$ cat src/rtl/vga_image_reader_if.sv
// Read-only image memory port between the VGA reader (master) and the image RAM (slave).
// The RAM returns mem_rdata one clk after a cycle with mem_rd_en high; there is no backpressure.
interface vga_image_reader_if #(
    parameter int ADDR_W = 24
);
    logic [ADDR_W-1:0] mem_addr;
    logic              mem_rd_en;
    logic [7:0]        mem_rdata;

    modport master (output mem_addr, output mem_rd_en, input mem_rdata);
    modport slave  (input mem_addr, input mem_rd_en, output mem_rdata);
endinterface

$ cat src/rtl/vga_image_reader.sv
// VGA timing generator and grayscale image streamer for a synchronous-read image memory.
// Pixel rate is clk/2; the image sits top-left and is gated per frame by `show`.
module vga_image_reader #(
    parameter int                IMG_W     = 256,
    parameter int                IMG_H     = 256,
    parameter int                ADDR_W    = 24,
    parameter logic [ADDR_W-1:0] BASE_ADDR = '0,
    parameter int                H_VIS     = 640,
    parameter int                H_FP      = 16,
    parameter int                H_SYNC    = 96,
    parameter int                H_BP      = 48,
    parameter int                V_VIS     = 480,
    parameter int                V_FP      = 10,
    parameter int                V_SYNC    = 2,
    parameter int                V_BP      = 33
) (
    input  logic                       clk,
    input  logic                       reset,
    input  logic                       show,
    vga_image_reader_if.master         mem,
    output logic                       vga_clk,
    output logic                       hsync,
    output logic                       vsync,
    output logic                       blank_n,
    output logic                       sync_n,
    output logic [7:0]                 r,
    output logic [7:0]                 g,
    output logic [7:0]                 b
);
    localparam int H_TOT = H_VIS + H_FP + H_SYNC + H_BP;
    localparam int V_TOT = V_VIS + V_FP + V_SYNC + V_BP;
    localparam int HW    = $clog2(H_TOT);
    localparam int VW    = $clog2(V_TOT);

    localparam logic [HW-1:0] H_LAST   = HW'(H_TOT - 1);
    localparam logic [VW-1:0] V_LAST   = VW'(V_TOT - 1);
    localparam logic [HW-1:0] H_VIS_C  = HW'(H_VIS);
    localparam logic [VW-1:0] V_VIS_C  = VW'(V_VIS);
    localparam logic [HW-1:0] IMG_W_C  = HW'(IMG_W);
    localparam logic [VW-1:0] IMG_H_C  = VW'(IMG_H);
    localparam logic [HW-1:0] HS_START = HW'(H_VIS + H_FP);
    localparam logic [HW-1:0] HS_END   = HW'(H_VIS + H_FP + H_SYNC);
    localparam logic [VW-1:0] VS_START = VW'(V_VIS + V_FP);
    localparam logic [VW-1:0] VS_END   = VW'(V_VIS + V_FP + V_SYNC);

    logic          pix_en;
    logic [HW-1:0] h, h_nxt;
    logic [VW-1:0] v, v_nxt;
    logic          frame_on, frame_on_nxt;
    logic          frame_wrap;
    logic          visible, in_img, in_img_nxt;
    logic          hs_act, vs_act;
    logic [7:0]    pix;

    always_comb begin
        frame_wrap   = (h == H_LAST) && (v == V_LAST);
        h_nxt        = (h == H_LAST) ? '0 : h + 1'b1;
        v_nxt        = v;
        if (h == H_LAST) begin
            v_nxt = (v == V_LAST) ? '0 : v + 1'b1;
        end
        // show is only looked at as a new frame begins, so a frame is never torn
        frame_on_nxt = frame_wrap ? show : frame_on;
        visible      = (h < H_VIS_C) && (v < V_VIS_C);
        in_img       = frame_on && (h < IMG_W_C) && (v < IMG_H_C);
        in_img_nxt   = frame_on_nxt && (h_nxt < IMG_W_C) && (v_nxt < IMG_H_C);
        hs_act       = (h >= HS_START) && (h < HS_END);
        vs_act       = (v >= VS_START) && (v < VS_END);
    end

    always_ff @(posedge clk) begin
        if (!reset) begin
            pix_en        <= 1'b0;
            vga_clk       <= 1'b0;
            h             <= '0;
            v             <= '0;
            frame_on      <= 1'b0;
            hsync         <= 1'b1;
            vsync         <= 1'b1;
            blank_n       <= 1'b0;
            pix           <= 8'h00;
            mem.mem_rd_en <= 1'b0;
            mem.mem_addr  <= BASE_ADDR;
        end else begin
            pix_en        <= ~pix_en;
            vga_clk       <= pix_en;
            mem.mem_rd_en <= 1'b0;
            if (pix_en) begin
                h        <= h_nxt;
                v        <= v_nxt;
                frame_on <= frame_on_nxt;
                // outputs describe the pixel being left; its read data arrived this cycle
                hsync    <= ~hs_act;
                vsync    <= ~vs_act;
                blank_n  <= visible;
                pix      <= in_img ? mem.mem_rdata : 8'h00;
                // image pixels are visited in raster order, so a running pointer replaces v*IMG_W+h
                mem.mem_rd_en <= in_img_nxt;
                if (frame_wrap) begin
                    mem.mem_addr <= BASE_ADDR;
                end else if (in_img_nxt) begin
                    mem.mem_addr <= mem.mem_addr + 1'b1;
                end
            end
        end
    end

    assign sync_n = 1'b0;
    assign r      = pix;
    assign g      = pix;
    assign b      = pix;
endmodule

$ cat src/flat_wrapper.sv
// flat-port wrapper written by rule: the top's interface ports become plain ports
module vga_image_reader_flat 
#(
    parameter int                IMG_W     = 256,
    parameter int                IMG_H     = 256,
    parameter int                ADDR_W    = 24,
    parameter logic [ADDR_W-1:0] BASE_ADDR = '0,
    parameter int                H_VIS     = 640,
    parameter int                H_FP      = 16,
    parameter int                H_SYNC    = 96,
    parameter int                H_BP      = 48,
    parameter int                V_VIS     = 480,
    parameter int                V_FP      = 10,
    parameter int                V_SYNC    = 2,
    parameter int                V_BP      = 33
)
  (clk, reset, show, vga_clk, hsync, vsync, blank_n, sync_n, r, g, b, mem_mem_addr, mem_mem_rd_en, mem_mem_rdata);
  vga_image_reader_if #(.ADDR_W(ADDR_W)) mem_i ();
  input  logic clk;
  input  logic reset;
  input  logic show;
  output logic vga_clk;
  output logic hsync;
  output logic vsync;
  output logic blank_n;
  output logic sync_n;
  output logic [7:0] r;
  output logic [7:0] g;
  output logic [7:0] b;
  output wire logic [$bits(mem_i.mem_addr)-1:0] mem_mem_addr;
  output wire logic [$bits(mem_i.mem_rd_en)-1:0] mem_mem_rd_en;
  input wire logic [$bits(mem_i.mem_rdata)-1:0] mem_mem_rdata;
  assign mem_mem_addr = mem_i.mem_addr;
  assign mem_mem_rd_en = mem_i.mem_rd_en;
  assign mem_i.mem_rdata = mem_mem_rdata;
  vga_image_reader #(.IMG_W(IMG_W), .IMG_H(IMG_H), .ADDR_W(ADDR_W), .BASE_ADDR(BASE_ADDR), .H_VIS(H_VIS), .H_FP(H_FP), .H_SYNC(H_SYNC), .H_BP(H_BP), .V_VIS(V_VIS), .V_FP(V_FP), .V_SYNC(V_SYNC), .V_BP(V_BP)) u_core (.clk(clk), .reset(reset), .show(show), .mem(mem_i), .vga_clk(vga_clk), .hsync(hsync), .vsync(vsync), .blank_n(blank_n), .sync_n(sync_n), .r(r), .g(g), .b(b));
endmodule
$ cat config.mk
export PLATFORM = ihp-sg13g2
export DESIGN_NAME = vga_image_reader_flat
export DESIGN_NICKNAME = d
export VERILOG_FILES = /design/src/rtl/vga_image_reader_if.sv /design/src/rtl/vga_image_reader.sv /design/src/flat_wrapper.sv
export SDC_FILE = /design/constraint.sdc
export NUM_CORES = 1
export LEC_CHECK = 0
export BUFFER_PORTS_ARGS = -buffer_cell sg13g2_buf_2
export CAP_MARGIN = 0
export CORE_ASPECT_RATIO = 0.5
export CORE_MARGIN = 25
export CORE_UTILIZATION = 57
export DETAILED_ROUTE_END_ITERATION = 12
export PLACE_DENSITY = 0.93
export SYNTH_ARGS = -nofsm -noshare
export SYNTH_HDL_FRONTEND = slang
export SYNTH_SLANG_ARGS = --single-unit
$ cat constraint.sdc
create_clock -name clk -period 2 [get_ports clk]
set_input_delay 0.3 -clock clk [delete_from_list [all_inputs] [get_ports clk]]
set_output_delay 0.3 -clock clk [all_outputs]
set_load 0.02 [all_outputs]
==> results of run 1 <==
==> state kept, by name, indices dropped and copies added (netlist names) <==
signal	count
u_core.mem.mem_addr	24
u_core.h	10
u_core.v	10
u_core.b	8
u_core.blank_n	1
u_core.frame_on	1
u_core.hsync	1
u_core.mem.mem_rd_en	1
u_core.pix_en	1
u_core.vga_clk	1
u_core.vsync	1
==> logic make-up (layout without fill, tap and decap cells) <==
| group | after synthesis | count (layout) |
|---|---|---|
| simple gates | 187 | 187 |
| xor+xnor | 15 | 15 |
| buf+inv | 57 | 132 |
| other cells | 2 | 60 |
| compound gates | 80 | 80 |
| mux | 3 | 3 |
| flops | 59 | 59 |
==> final cells by class <==
cell class | count | area (sq um)
fillers | 375 | 2110
flip-flops and latches | 59 | 2890
multi-input cells | 285 | 2838
inverters | 21 | 114.3
clock inverters | 5 | 27.22
repair buffers | 89 | 763.9
clock buffers | 17 | 749.3
tie cells | 60 | 435.5
==> final timing paths <==
check	start	end	slack, ps	cells past startpoint
setup / recovery	u_core.v[5]$_SDFFE_PN0P_	u_core.mem.mem_addr[12]$_SDFFE_PN0P_	60	9
hold / removal	mem_mem_rdata[0]	u_core.b[0]$_SDFFE_PN0P_	200	3
setup reg to reg	u_core.v[5]$_SDFFE_PN0P_	u_core.mem.mem_addr[12]$_SDFFE_PN0P_	60	9
hold reg to reg	u_core.mem.mem_addr[22]$_SDFFE_PN0P_	u_core.mem.mem_addr[22]$_SDFFE_PN0P_	320	1
==> routing by layer <==
layer   up-vias  global-route usage
Metal1     1663                   -
Metal2     1547              0.2030
Metal3      212              0.1155
Metal4        9            0.005945
Metal5        -                   0
==> worst min-delay path, stage by stage <==
cell and delay [ps]:
buf_2 60, a22oi_1 60, inv_1 40
==> where the power goes <==
group / switching, mW / internal [mW]
combinational: 0.0513 / 0.0168
sequential: 0.00564 / 1.60
clock: 0.454 / 1.20
total: 0.510 / 2.82
==> repair_timing <==
action / in CTS / in global routing
setup buffers: 0 / 2
endpoints found under the setup margin: 0 / 11
gates resized for setup: 0 / 4
==> stage by stage <==
step | cells | util | setup WS, ps
finish | 536 | 0.7875 | 59.43
global route | 536 | 0.7875 | -36.04
CTS | 534 | 0.7847 | 68.59
detailed placement | 512 | 0.7065 | 171.1
global placement | 512 | 0.7065 | 251.9
floorplan | 461 | - | 367.9
==> cell usage after synthesis, types with 7 or more instances <==
library cell	count	area, sq um
xnor2_1	8	116.1
a221oi_1	7	101.6
nor2_1	32	232.2
and2_1	17	154.2
a22oi_1	11	119.3
inv_1	21	114.3
nand4_1	19	206.8
and4_1	10	145.2
nand2_1	38	275.8
buf_1	32	232.2
o21ai_1	29	263.1
dfrbpq_1	59	2890
nor4_1	11	119.8
nand3_1	22	199.6
xor2_1	7	101.6
or2_1	7	63.50
a21oi_1	31	281.2
==> results.sh, run 1 <==
export IMPL_cp_num_buf_inv=1
export IMPL_vias_per_cell=6.401
export IMPL_grt_pass1_vias=3258
export IMPL_arrival_ps=2080
export IMPL_cp_required_ps=2140
export IMPL_synth_xor_area_share=0.03561
export IMPL_antenna_found_initial=0
export IMPL_wl_per_cell_microns=27.22
export IMPL_ys_flop_type="dfrbpq_1"
export IMPL_placementRows=18
export IMPL_final_layout_size_suffix_gt1_frac=0.1679
export IMPL_min_path_type="input port to register"
export IMPL_fin_crit_sh=0.9703
export IMPL_routabilityCongestion=0.5608
export IMPL_maxClockFrequency_ghz=0.5153
export IMPL_grt_overflow=0
export IMPL_worst_pin_slew_ps=321.9
export IMPL_antennaDiodeCount=0
export IMPL_min_period_ps=1941
export IMPL_p_leak_nw=192.0
export IMPL_clkTransAtPathRegs_ps=30
export IMPL_grt_usage=0.07850
export IMPL_powerDensity_mw_per_mm2=425.8
export IMPL_cp_slowest_cell="nand4_1"
export IMPL_wl_metal2_microns=7512
export IMPL_core_region_area_sq_mm=0.009928
export IMPL_clock_skew_ps=7.968
export IMPL_ys_seq_area_frac=0.4727
export IMPL_final_hold_violation_count=0
export IMPL_dr_total_vias=3431
export IMPL_final_max_slew_viol_count=0
export IMPL_clockBufferDepth=2
export IMPL_dr_pass1_iters=5
export IMPL_ant_nets=0
export IMPL_maxUsedRoutingLayer="Metal5"
export IMPL_drt_iter0_markers=316
export IMPL_cp_cell_sequence="nand4_1 -> nor2_1 -> nand3_1 -> o21ai_1 -> nand4_1 -> buf_2 -> nor3_2 -> nand2_1 -> o21ai_1"
export IMPL_synth_comb_area_leader="simple AND/OR/NAND/NOR gates"
export IMPL_max_cap_violations=0
export IMPL_power_mw=3.329
export IMPL_io_buffers=63
export IMPL_critPathMaxStageDelay_ps=260
export IMPL_synthMuxAreaShare=0.008903
export IMPL_yosys_area_share_simple=0.2884
export IMPL_grt_first_pass_wirelength_microns=22200
export IMPL_cts_sinks=59
export IMPL_worstSetupStartpointType="register"
export IMPL_cts_buffers=17
export IMPL_cts_hold_fix_buffers=0
export IMPL_place_area_sq_mm=0.007014
export IMPL_cts_tree="built"
export IMPL_yosys_warnings=1
export IMPL_grt_max_degree=17
export IMPL_layout_commonest_cell="buf_2"
export IMPL_syn_area_per_cell_sq_um=15.17
export IMPL_layout_common_cells="65 x buf_2, 59 x dfrbpq_1, 59 x tiehi"
export IMPL_htreeDepth=4
export IMPL_drv_fanout=1
export IMPL_final_nets=544
export IMPL_crit_type="register to register"
export IMPL_synth_compound_area_share=0.1293
export IMPL_dieArea_sq_mm=0.02421
export IMPL_start_util=0.6159
export IMPL_final_area_sq_mm=0.007818
export IMPL_route_detailed_drc=0
export IMPL_io_pin_count=65
export IMPL_finalSetupTns_ps=0
export IMPL_critPathMaxFanout=7
export IMPL_routed_wirelength_microns=14590
export IMPL_detailed_place_hpwl_microns=10020
export IMPL_violations="fanout limit"
export IMPL_setup_viol=0
export IMPL_maxSlewHeadroom=0.8716
export IMPL_status="finished with violations"
export IMPL_finalHoldWorstSlack_ps=202.2
export IMPL_clock_latency_ps=290
export IMPL_cts_root_buf="buf_8"
export IMPL_tap_cells=0
export IMPL_ir_worst_vdd_uv=4519
export IMPL_synth_distinct_cells=30
export IMPL_syn_to_final_growth_pct=27.86
export IMPL_netlist_area_sq_mm=0.006115
export IMPL_netlist_instances=403
export IMPL_wl_metal4_microns=1181
export IMPL_fp_dieH_microns=123.2
export IMPL_die_w_microns=196.5
export IMPL_end_kind="register"
export IMPL_metal3_length_microns=5821
export IMPL_path_delay_family="simple AND/OR/NAND/NOR gates"
export IMPL_ys_seq_elements=59
Note: power is estimated with default switching activity, not from simulation.
==> inputs of run 2 (changes only) <==
==> constraint.sdc (replaced) <==
create_clock -name clk -period 2 [get_ports clk]
set_input_delay 0.1 -clock clk [delete_from_list [all_inputs] [get_ports clk]]
set_output_delay 0.1 -clock clk [all_outputs]
set_load 0.02 [all_outputs]
==> results.sh, run 2 (synthesized netlist as in run 1, its figures left out) <==
export IMPL_cp_cell_sequence="nand4_1 -> nor2_1 -> nand3_1 -> o21ai_1 -> nand4_1 -> buf_2 -> nor3_2 -> nand2_1 -> o21ai_1"
export IMPL_critPathMaxFanout=7
export IMPL_max_cap_violations=0
export IMPL_clockBufferDepth=2
export IMPL_final_layout_size_suffix_gt1_frac=0.1654
export IMPL_grt_usage=0.08064
export IMPL_violations="fanout limit"
export IMPL_grt_first_pass_wirelength_microns=22690
export IMPL_maxSlewHeadroom=0.8688
export IMPL_vias_per_cell=6.491
export IMPL_largest_reg_flops=24
export IMPL_fillers=347
export IMPL_min_period_ps=1891
export IMPL_fin_crit_sh=0.9456
export IMPL_rsz0062_at_grt="false"
export IMPL_worstSetupStartpointType="register"
export IMPL_worst_pin_slew_ps=329.0
export IMPL_grt_max_degree=17
export IMPL_p_leak_nw=192.3
export IMPL_finish_utilization=0.7975
export IMPL_crit_type="register to register"
export IMPL_die_w_microns=196.5
export IMPL_route_detailed_drc=0
export IMPL_multi_input_area_sq_mm=0.002832
export IMPL_top_register="u_core.mem.mem_addr"
export IMPL_drv_fanout=1
export IMPL_cp_required_ps=2150
export IMPL_htreeDepth=4
export IMPL_final_hold_violation_count=0
export IMPL_critPathMaxStageDelay_ps=250
export IMPL_largestRegisters="u_core.mem.mem_addr x24, u_core.h x10, u_core.v x10"
export IMPL_grt_overflow=0
export IMPL_start_util=0.6159
export IMPL_ir_worst_vdd_uv=4238
export IMPL_end_kind="register"
export IMPL_routed_wirelength_microns=14980
export IMPL_ant_nets=0
export IMPL_drt_iter0_markers=333
export IMPL_setup_viol=0
export IMPL_regArea_sq_mm=0.002890
export IMPL_grt_pass1_vias=3282
export IMPL_layout_commonest_cell="buf_2"
export IMPL_powerDensity_mw_per_mm2=421.6
export IMPL_io_pin_count=65
export IMPL_dieArea_sq_mm=0.02421
export IMPL_cts_root_buf="buf_8"
export IMPL_dr_total_vias=3531
export IMPL_fp_dieH_microns=123.2
export IMPL_antennaDiodeCount=0
export IMPL_cts_sinks=59
export IMPL_syn_to_final_growth_pct=29.50
export IMPL_path_delay_family="simple AND/OR/NAND/NOR gates"
export IMPL_clock_skew_ps=3.667
export IMPL_cp_slowest_cell="dfrbpq_1"
export IMPL_final_nets=552
export IMPL_power_mw=3.338
export IMPL_final_max_slew_viol_count=0
export IMPL_clock_latency_ps=290
export IMPL_maxClockFrequency_ghz=0.5288
export IMPL_io_buffers=63
export IMPL_arrival_ps=2040
export IMPL_layout_common_cells="66 x buf_2, 59 x dfrbpq_1, 59 x tiehi"
export IMPL_routabilityCongestion=0.5608
export IMPL_cp_num_buf_inv=1
export IMPL_min_path_type="input port to register"
export IMPL_cts_buffers=17
export IMPL_finalSetupTns_ps=0
export IMPL_clkTransAtPathRegs_ps=30
export IMPL_final_area_sq_mm=0.007918
export IMPL_wl_per_cell_microns=27.53
export IMPL_antenna_found_initial=0
export IMPL_status="finished with violations"
export IMPL_place_area_sq_mm=0.007014
export IMPL_detailed_place_hpwl_microns=10020
export IMPL_tap_cells=0
export IMPL_dr_pass1_iters=5
export IMPL_core_region_area_sq_mm=0.009928
export IMPL_placementRows=18
export IMPL_cts_tree="built"
[run 2: layer usage]
layer,vias up,track usage,share of wire,wire [microns]
Metal5,-,0,0.0051,76
Metal4,10,0.004864,0.089,1340
Metal3,245,0.1187,0.40,5994
Metal2,1598,0.2097,0.51,7564
Metal1,1678,-,-,-
[run 2: report_power, final]
part | total (mW) | switching [mW] | internal (mW)
logic | 0.0749 | 0.0528 | 0.0220
clock network | 1.66 | 0.455 | 1.20
registers | 1.61 | 0.00568 | 1.60
[run 2: worst paths after layout]
kind                                                      startpoint                                    to  slack, ps  depth (start not counted)
worst max-delay path                        u_core.v[5]$_SDFFE_PN0P_  u_core.mem.mem_addr[12]$_SDFFE_PN0P_        110                          9
worst min-delay path                                mem_mem_rdata[6]              u_core.b[6]$_SDFFE_PN0P_          7                          3
worst max register to register              u_core.v[5]$_SDFFE_PN0P_  u_core.mem.mem_addr[12]$_SDFFE_PN0P_        110                          9
worst min register to register  u_core.mem.mem_addr[22]$_SDFFE_PN0P_  u_core.mem.mem_addr[22]$_SDFFE_PN0P_        320                          1
[run 2: timing repair]
item                       4_1_cts  5_1_grt
hold endpoints to repair         3        2
hold buffers                     3        2
setup buffers                    0        5
gates resized for setup          0        3
setup endpoints to repair        0       15
[run 2: layout make-up]
class	count	area share
Clock buffer	17	0.09464
Timing Repair Buffer	97	0.1098
Multi-Input combinational cell	285	0.3577
Sequential cell	59	0.3650
Clock inverter	5	0.003437
Tie cell	60	0.05500
Inverter	21	0.01444
[run 2: tightest hold or removal path: cells and delay by family]
family          cells  cell delay (ps)
compound gates      1               60
buf+inv             2              100
[run 2: stage by stage]
| step | hold WS [ps] | std cells | setup slack, ps |
|---|---|---|---|
| final | 7.351 | 544 | 108.9 |
| after detailed placement | 292.5 | 512 | 171.1 |
| after floorplan | 210.8 | 461 | 367.9 |
| after CTS | 2.084 | 537 | 68.59 |
| after global routing | -5.754 | 544 | 11.13 |
| after global placement | 276.2 | 512 | 251.9 |
==> inputs of run 3 (changes only) <==
- CELL_PAD_IN_SITES_DETAIL_PLACEMENT: unset -> 0
- CELL_PAD_IN_SITES_GLOBAL_PLACEMENT: unset -> 1
- CORE_UTILIZATION: 57 -> 48
- PLACE_DENSITY: 0.93 -> 0.95
- clock period: 2 -> 2.45 ns (I/O delays scaled with it)
==> results.sh, run 3 (synthesized netlist as in run 1, its figures left out) <==
export IMPL_worst_pin_slew_ps=265.1
export IMPL_start_util=0.5091
export IMPL_layout_common_cells="63 x buf_2, 59 x dfrbpq_1, 59 x tiehi"
export IMPL_fin_crit_sh=0.8020
export IMPL_swShare=0.1524
export IMPL_wl_metal4_microns=354
export IMPL_grt_pass1_vias=3184
export IMPL_wl_metal2_microns=6412
export IMPL_ant_nets=0
export IMPL_fp_dieH_microns=129.8
export IMPL_crit_path_end="u_core.mem.mem_addr[1]$_SDFFE_PN0P_"
export IMPL_arrival_ps=2140
export IMPL_final_nets=549
export IMPL_dieArea_sq_mm=0.02721
export IMPL_htreeDepth=4
export IMPL_power_mw=2.723
export IMPL_wl_per_cell_microns=23.37
export IMPL_largestRegisters="u_core.mem.mem_addr x24, u_core.h x10, u_core.v x10"
export IMPL_cts_sinks=59
export IMPL_worstSetupStartpointType="register"
export IMPL_cts_buffers=17
export IMPL_pwr_share_comb=0.021
export IMPL_p_leak_nw=305.5
export IMPL_grt_usage=0.06383
export IMPL_min_path_type="input port to register"
export IMPL_syn_to_final_growth_pct=29.26
export IMPL_top_register="u_core.mem.mem_addr"
export IMPL_largest_reg_flops=24
export IMPL_cts_tree="built"
export IMPL_final_max_slew_viol_count=0
export IMPL_rr_worst_depth=11
export IMPL_p_clk_frac=0.497
export IMPL_cts_root_buf="buf_8"
export IMPL_max_cap_violations=0
export IMPL_critPathMaxFanout=8
export IMPL_status="finished with violations"
export IMPL_r2r_start="u_core.h[5]$_SDFFE_PN0P_"
export IMPL_placementRows=20
export IMPL_setup_viol=0
export IMPL_route_detailed_drc=0
export IMPL_grt_first_pass_wirelength_microns=20130
export IMPL_grt_overflow=0
export IMPL_final_layout_size_suffix_gt1_frac=0.1571
export IMPL_tap_cells=0
export IMPL_clock_skew_ps=6.746
export IMPL_die_w_microns=209.6
export IMPL_pwr_share_seq=0.482
export IMPL_core_region_area_sq_mm=0.01201
export IMPL_maxSlewHeadroom=0.8943
export IMPL_clockBufferDepth=2
export IMPL_maxClockFrequency_ghz=0.5089
export IMPL_drt_iter0_markers=242
export IMPL_grt_max_degree=17
export IMPL_final_hold_violation_count=0
export IMPL_detailed_place_hpwl_microns=9525
export IMPL_drv_fanout=1
export IMPL_cp_required_ps=2620
export IMPL_ir_worst_vdd_uv=16810
export IMPL_hold_path_startpoint="show"
export IMPL_end_kind="register"
export IMPL_r2r_end="u_core.mem.mem_addr[1]$_SDFFE_PN0P_"
export IMPL_switching_power_mw=0.4149
export IMPL_cts_setup_buffers=0
export IMPL_rsz0062_at_grt="false"
export IMPL_cp_startpoint="u_core.h[5]$_SDFFE_PN0P_"
export IMPL_clkTransAtPathRegs_ps=30
export IMPL_antennaDiodeCount=0
export IMPL_powerDensity_mw_per_mm2=344.5
export IMPL_metal3_length_microns=5877
export IMPL_fillers=594
export IMPL_io_buffers=63
export IMPL_io_pin_count=65
export IMPL_layout_commonest_cell="buf_2"
export IMPL_clock_latency_ps=300
export IMPL_finalSetupTns_ps=0
export IMPL_crit_type="register to register"
export IMPL_routed_wirelength_microns=12640
export IMPL_routabilityCongestion=0.5493
export IMPL_dr_total_vias=3182
export IMPL_regToRegSetupSlack_ps=490
export IMPL_vias_per_cell=5.882
export IMPL_antenna_found_initial=0
export IMPL_dr_pass1_iters=4
export IMPL_violations="fanout limit"
export IMPL_min_period_ps=1965
export IMPL_intPower_mw=2.308
-- run 3: power by group through the flow --
stage	sequential [mW]	combinational [mW]	clock (mW)
6_report	1.31	0.0580	1.35
2_1_floorplan	1.32	0.0325	0
4_1_cts	1.31	0.0562	1.37
5_1_grt	1.31	0.0656	1.42
3_5_place_dp	1.32	0.0491	0
3_3_place_gp	1.32	0.0492	0
-- run 3: worst min path at each step --
stage                                              end  slack (ps)  depth (start not counted)
after CTS                 u_core.frame_on$_SDFFE_PN0P_          10                          3
final                     u_core.frame_on$_SDFFE_PN0P_          30                          3
after global placement       u_core.hsync$_SDFFE_PN1P_         280                          2
after floorplan               u_core.b[0]$_SDFFE_PN0P_         230                          2
after global routing      u_core.frame_on$_SDFFE_PN0P_          40                          3
after detailed placement     u_core.hsync$_SDFFE_PN1P_         290                          2
-- run 3: metal layers --
| layer | part of all wire | vias up | track usage |
|---|---|---|---|
| Metal5 | 0 | - | 0 |
| Metal4 | 0.028 | 0 | 0.0007911 |
| Metal3 | 0.46 | 66 | 0.1054 |
| Metal2 | 0.51 | 1443 | 0.1543 |
| Metal1 | - | 1673 | - |
-- run 3: layout make-up --
type	count	area, sq um	area share
Clock inverter	5	27.22	0.003444
Timing Repair Buffer	94	860.0	0.1088
Multi-Input combinational cell	285	2827	0.3577
Sequential cell	59	2890	0.3657
Clock buffer	17	749.3	0.09481
Inverter	21	114.3	0.01446
Tie cell	60	435.5	0.05510
-- run 3: what timing repair did --
action	in CTS	in global routing
endpoints found under the setup margin	0	0
hold endpoints to repair	7	0
resized for setup	0	0
hold buffers	7	0
-- run 3: critical path: stages, from the launching register on --
cell and delay [ps]:
dfrbpq_1 210, or2_1 150, nor3_2 220, buf_1 200
nand3_1 110, nand3_1 70, buf_1 170, and4_1 260
buf_1 170, a21oi_1 100, o21ai_1 100, a21oi_1 80
-- run 3: stage by stage --
stage                     cells  utilization  hold WS, ps  instance area [sq um]  setup WS [ps]
after floorplan             461            -        233.3                   6535          817.9
after global placement      512       0.5838        283.1                   7013          615.5
after detailed placement    512       0.5838        291.1                   7013          518.1
after CTS                   541       0.6580        13.42                   7904          503.4
after global routing        541       0.6580        35.66                   7904          283.7
final                       541       0.6580        32.73                   7904          485.1
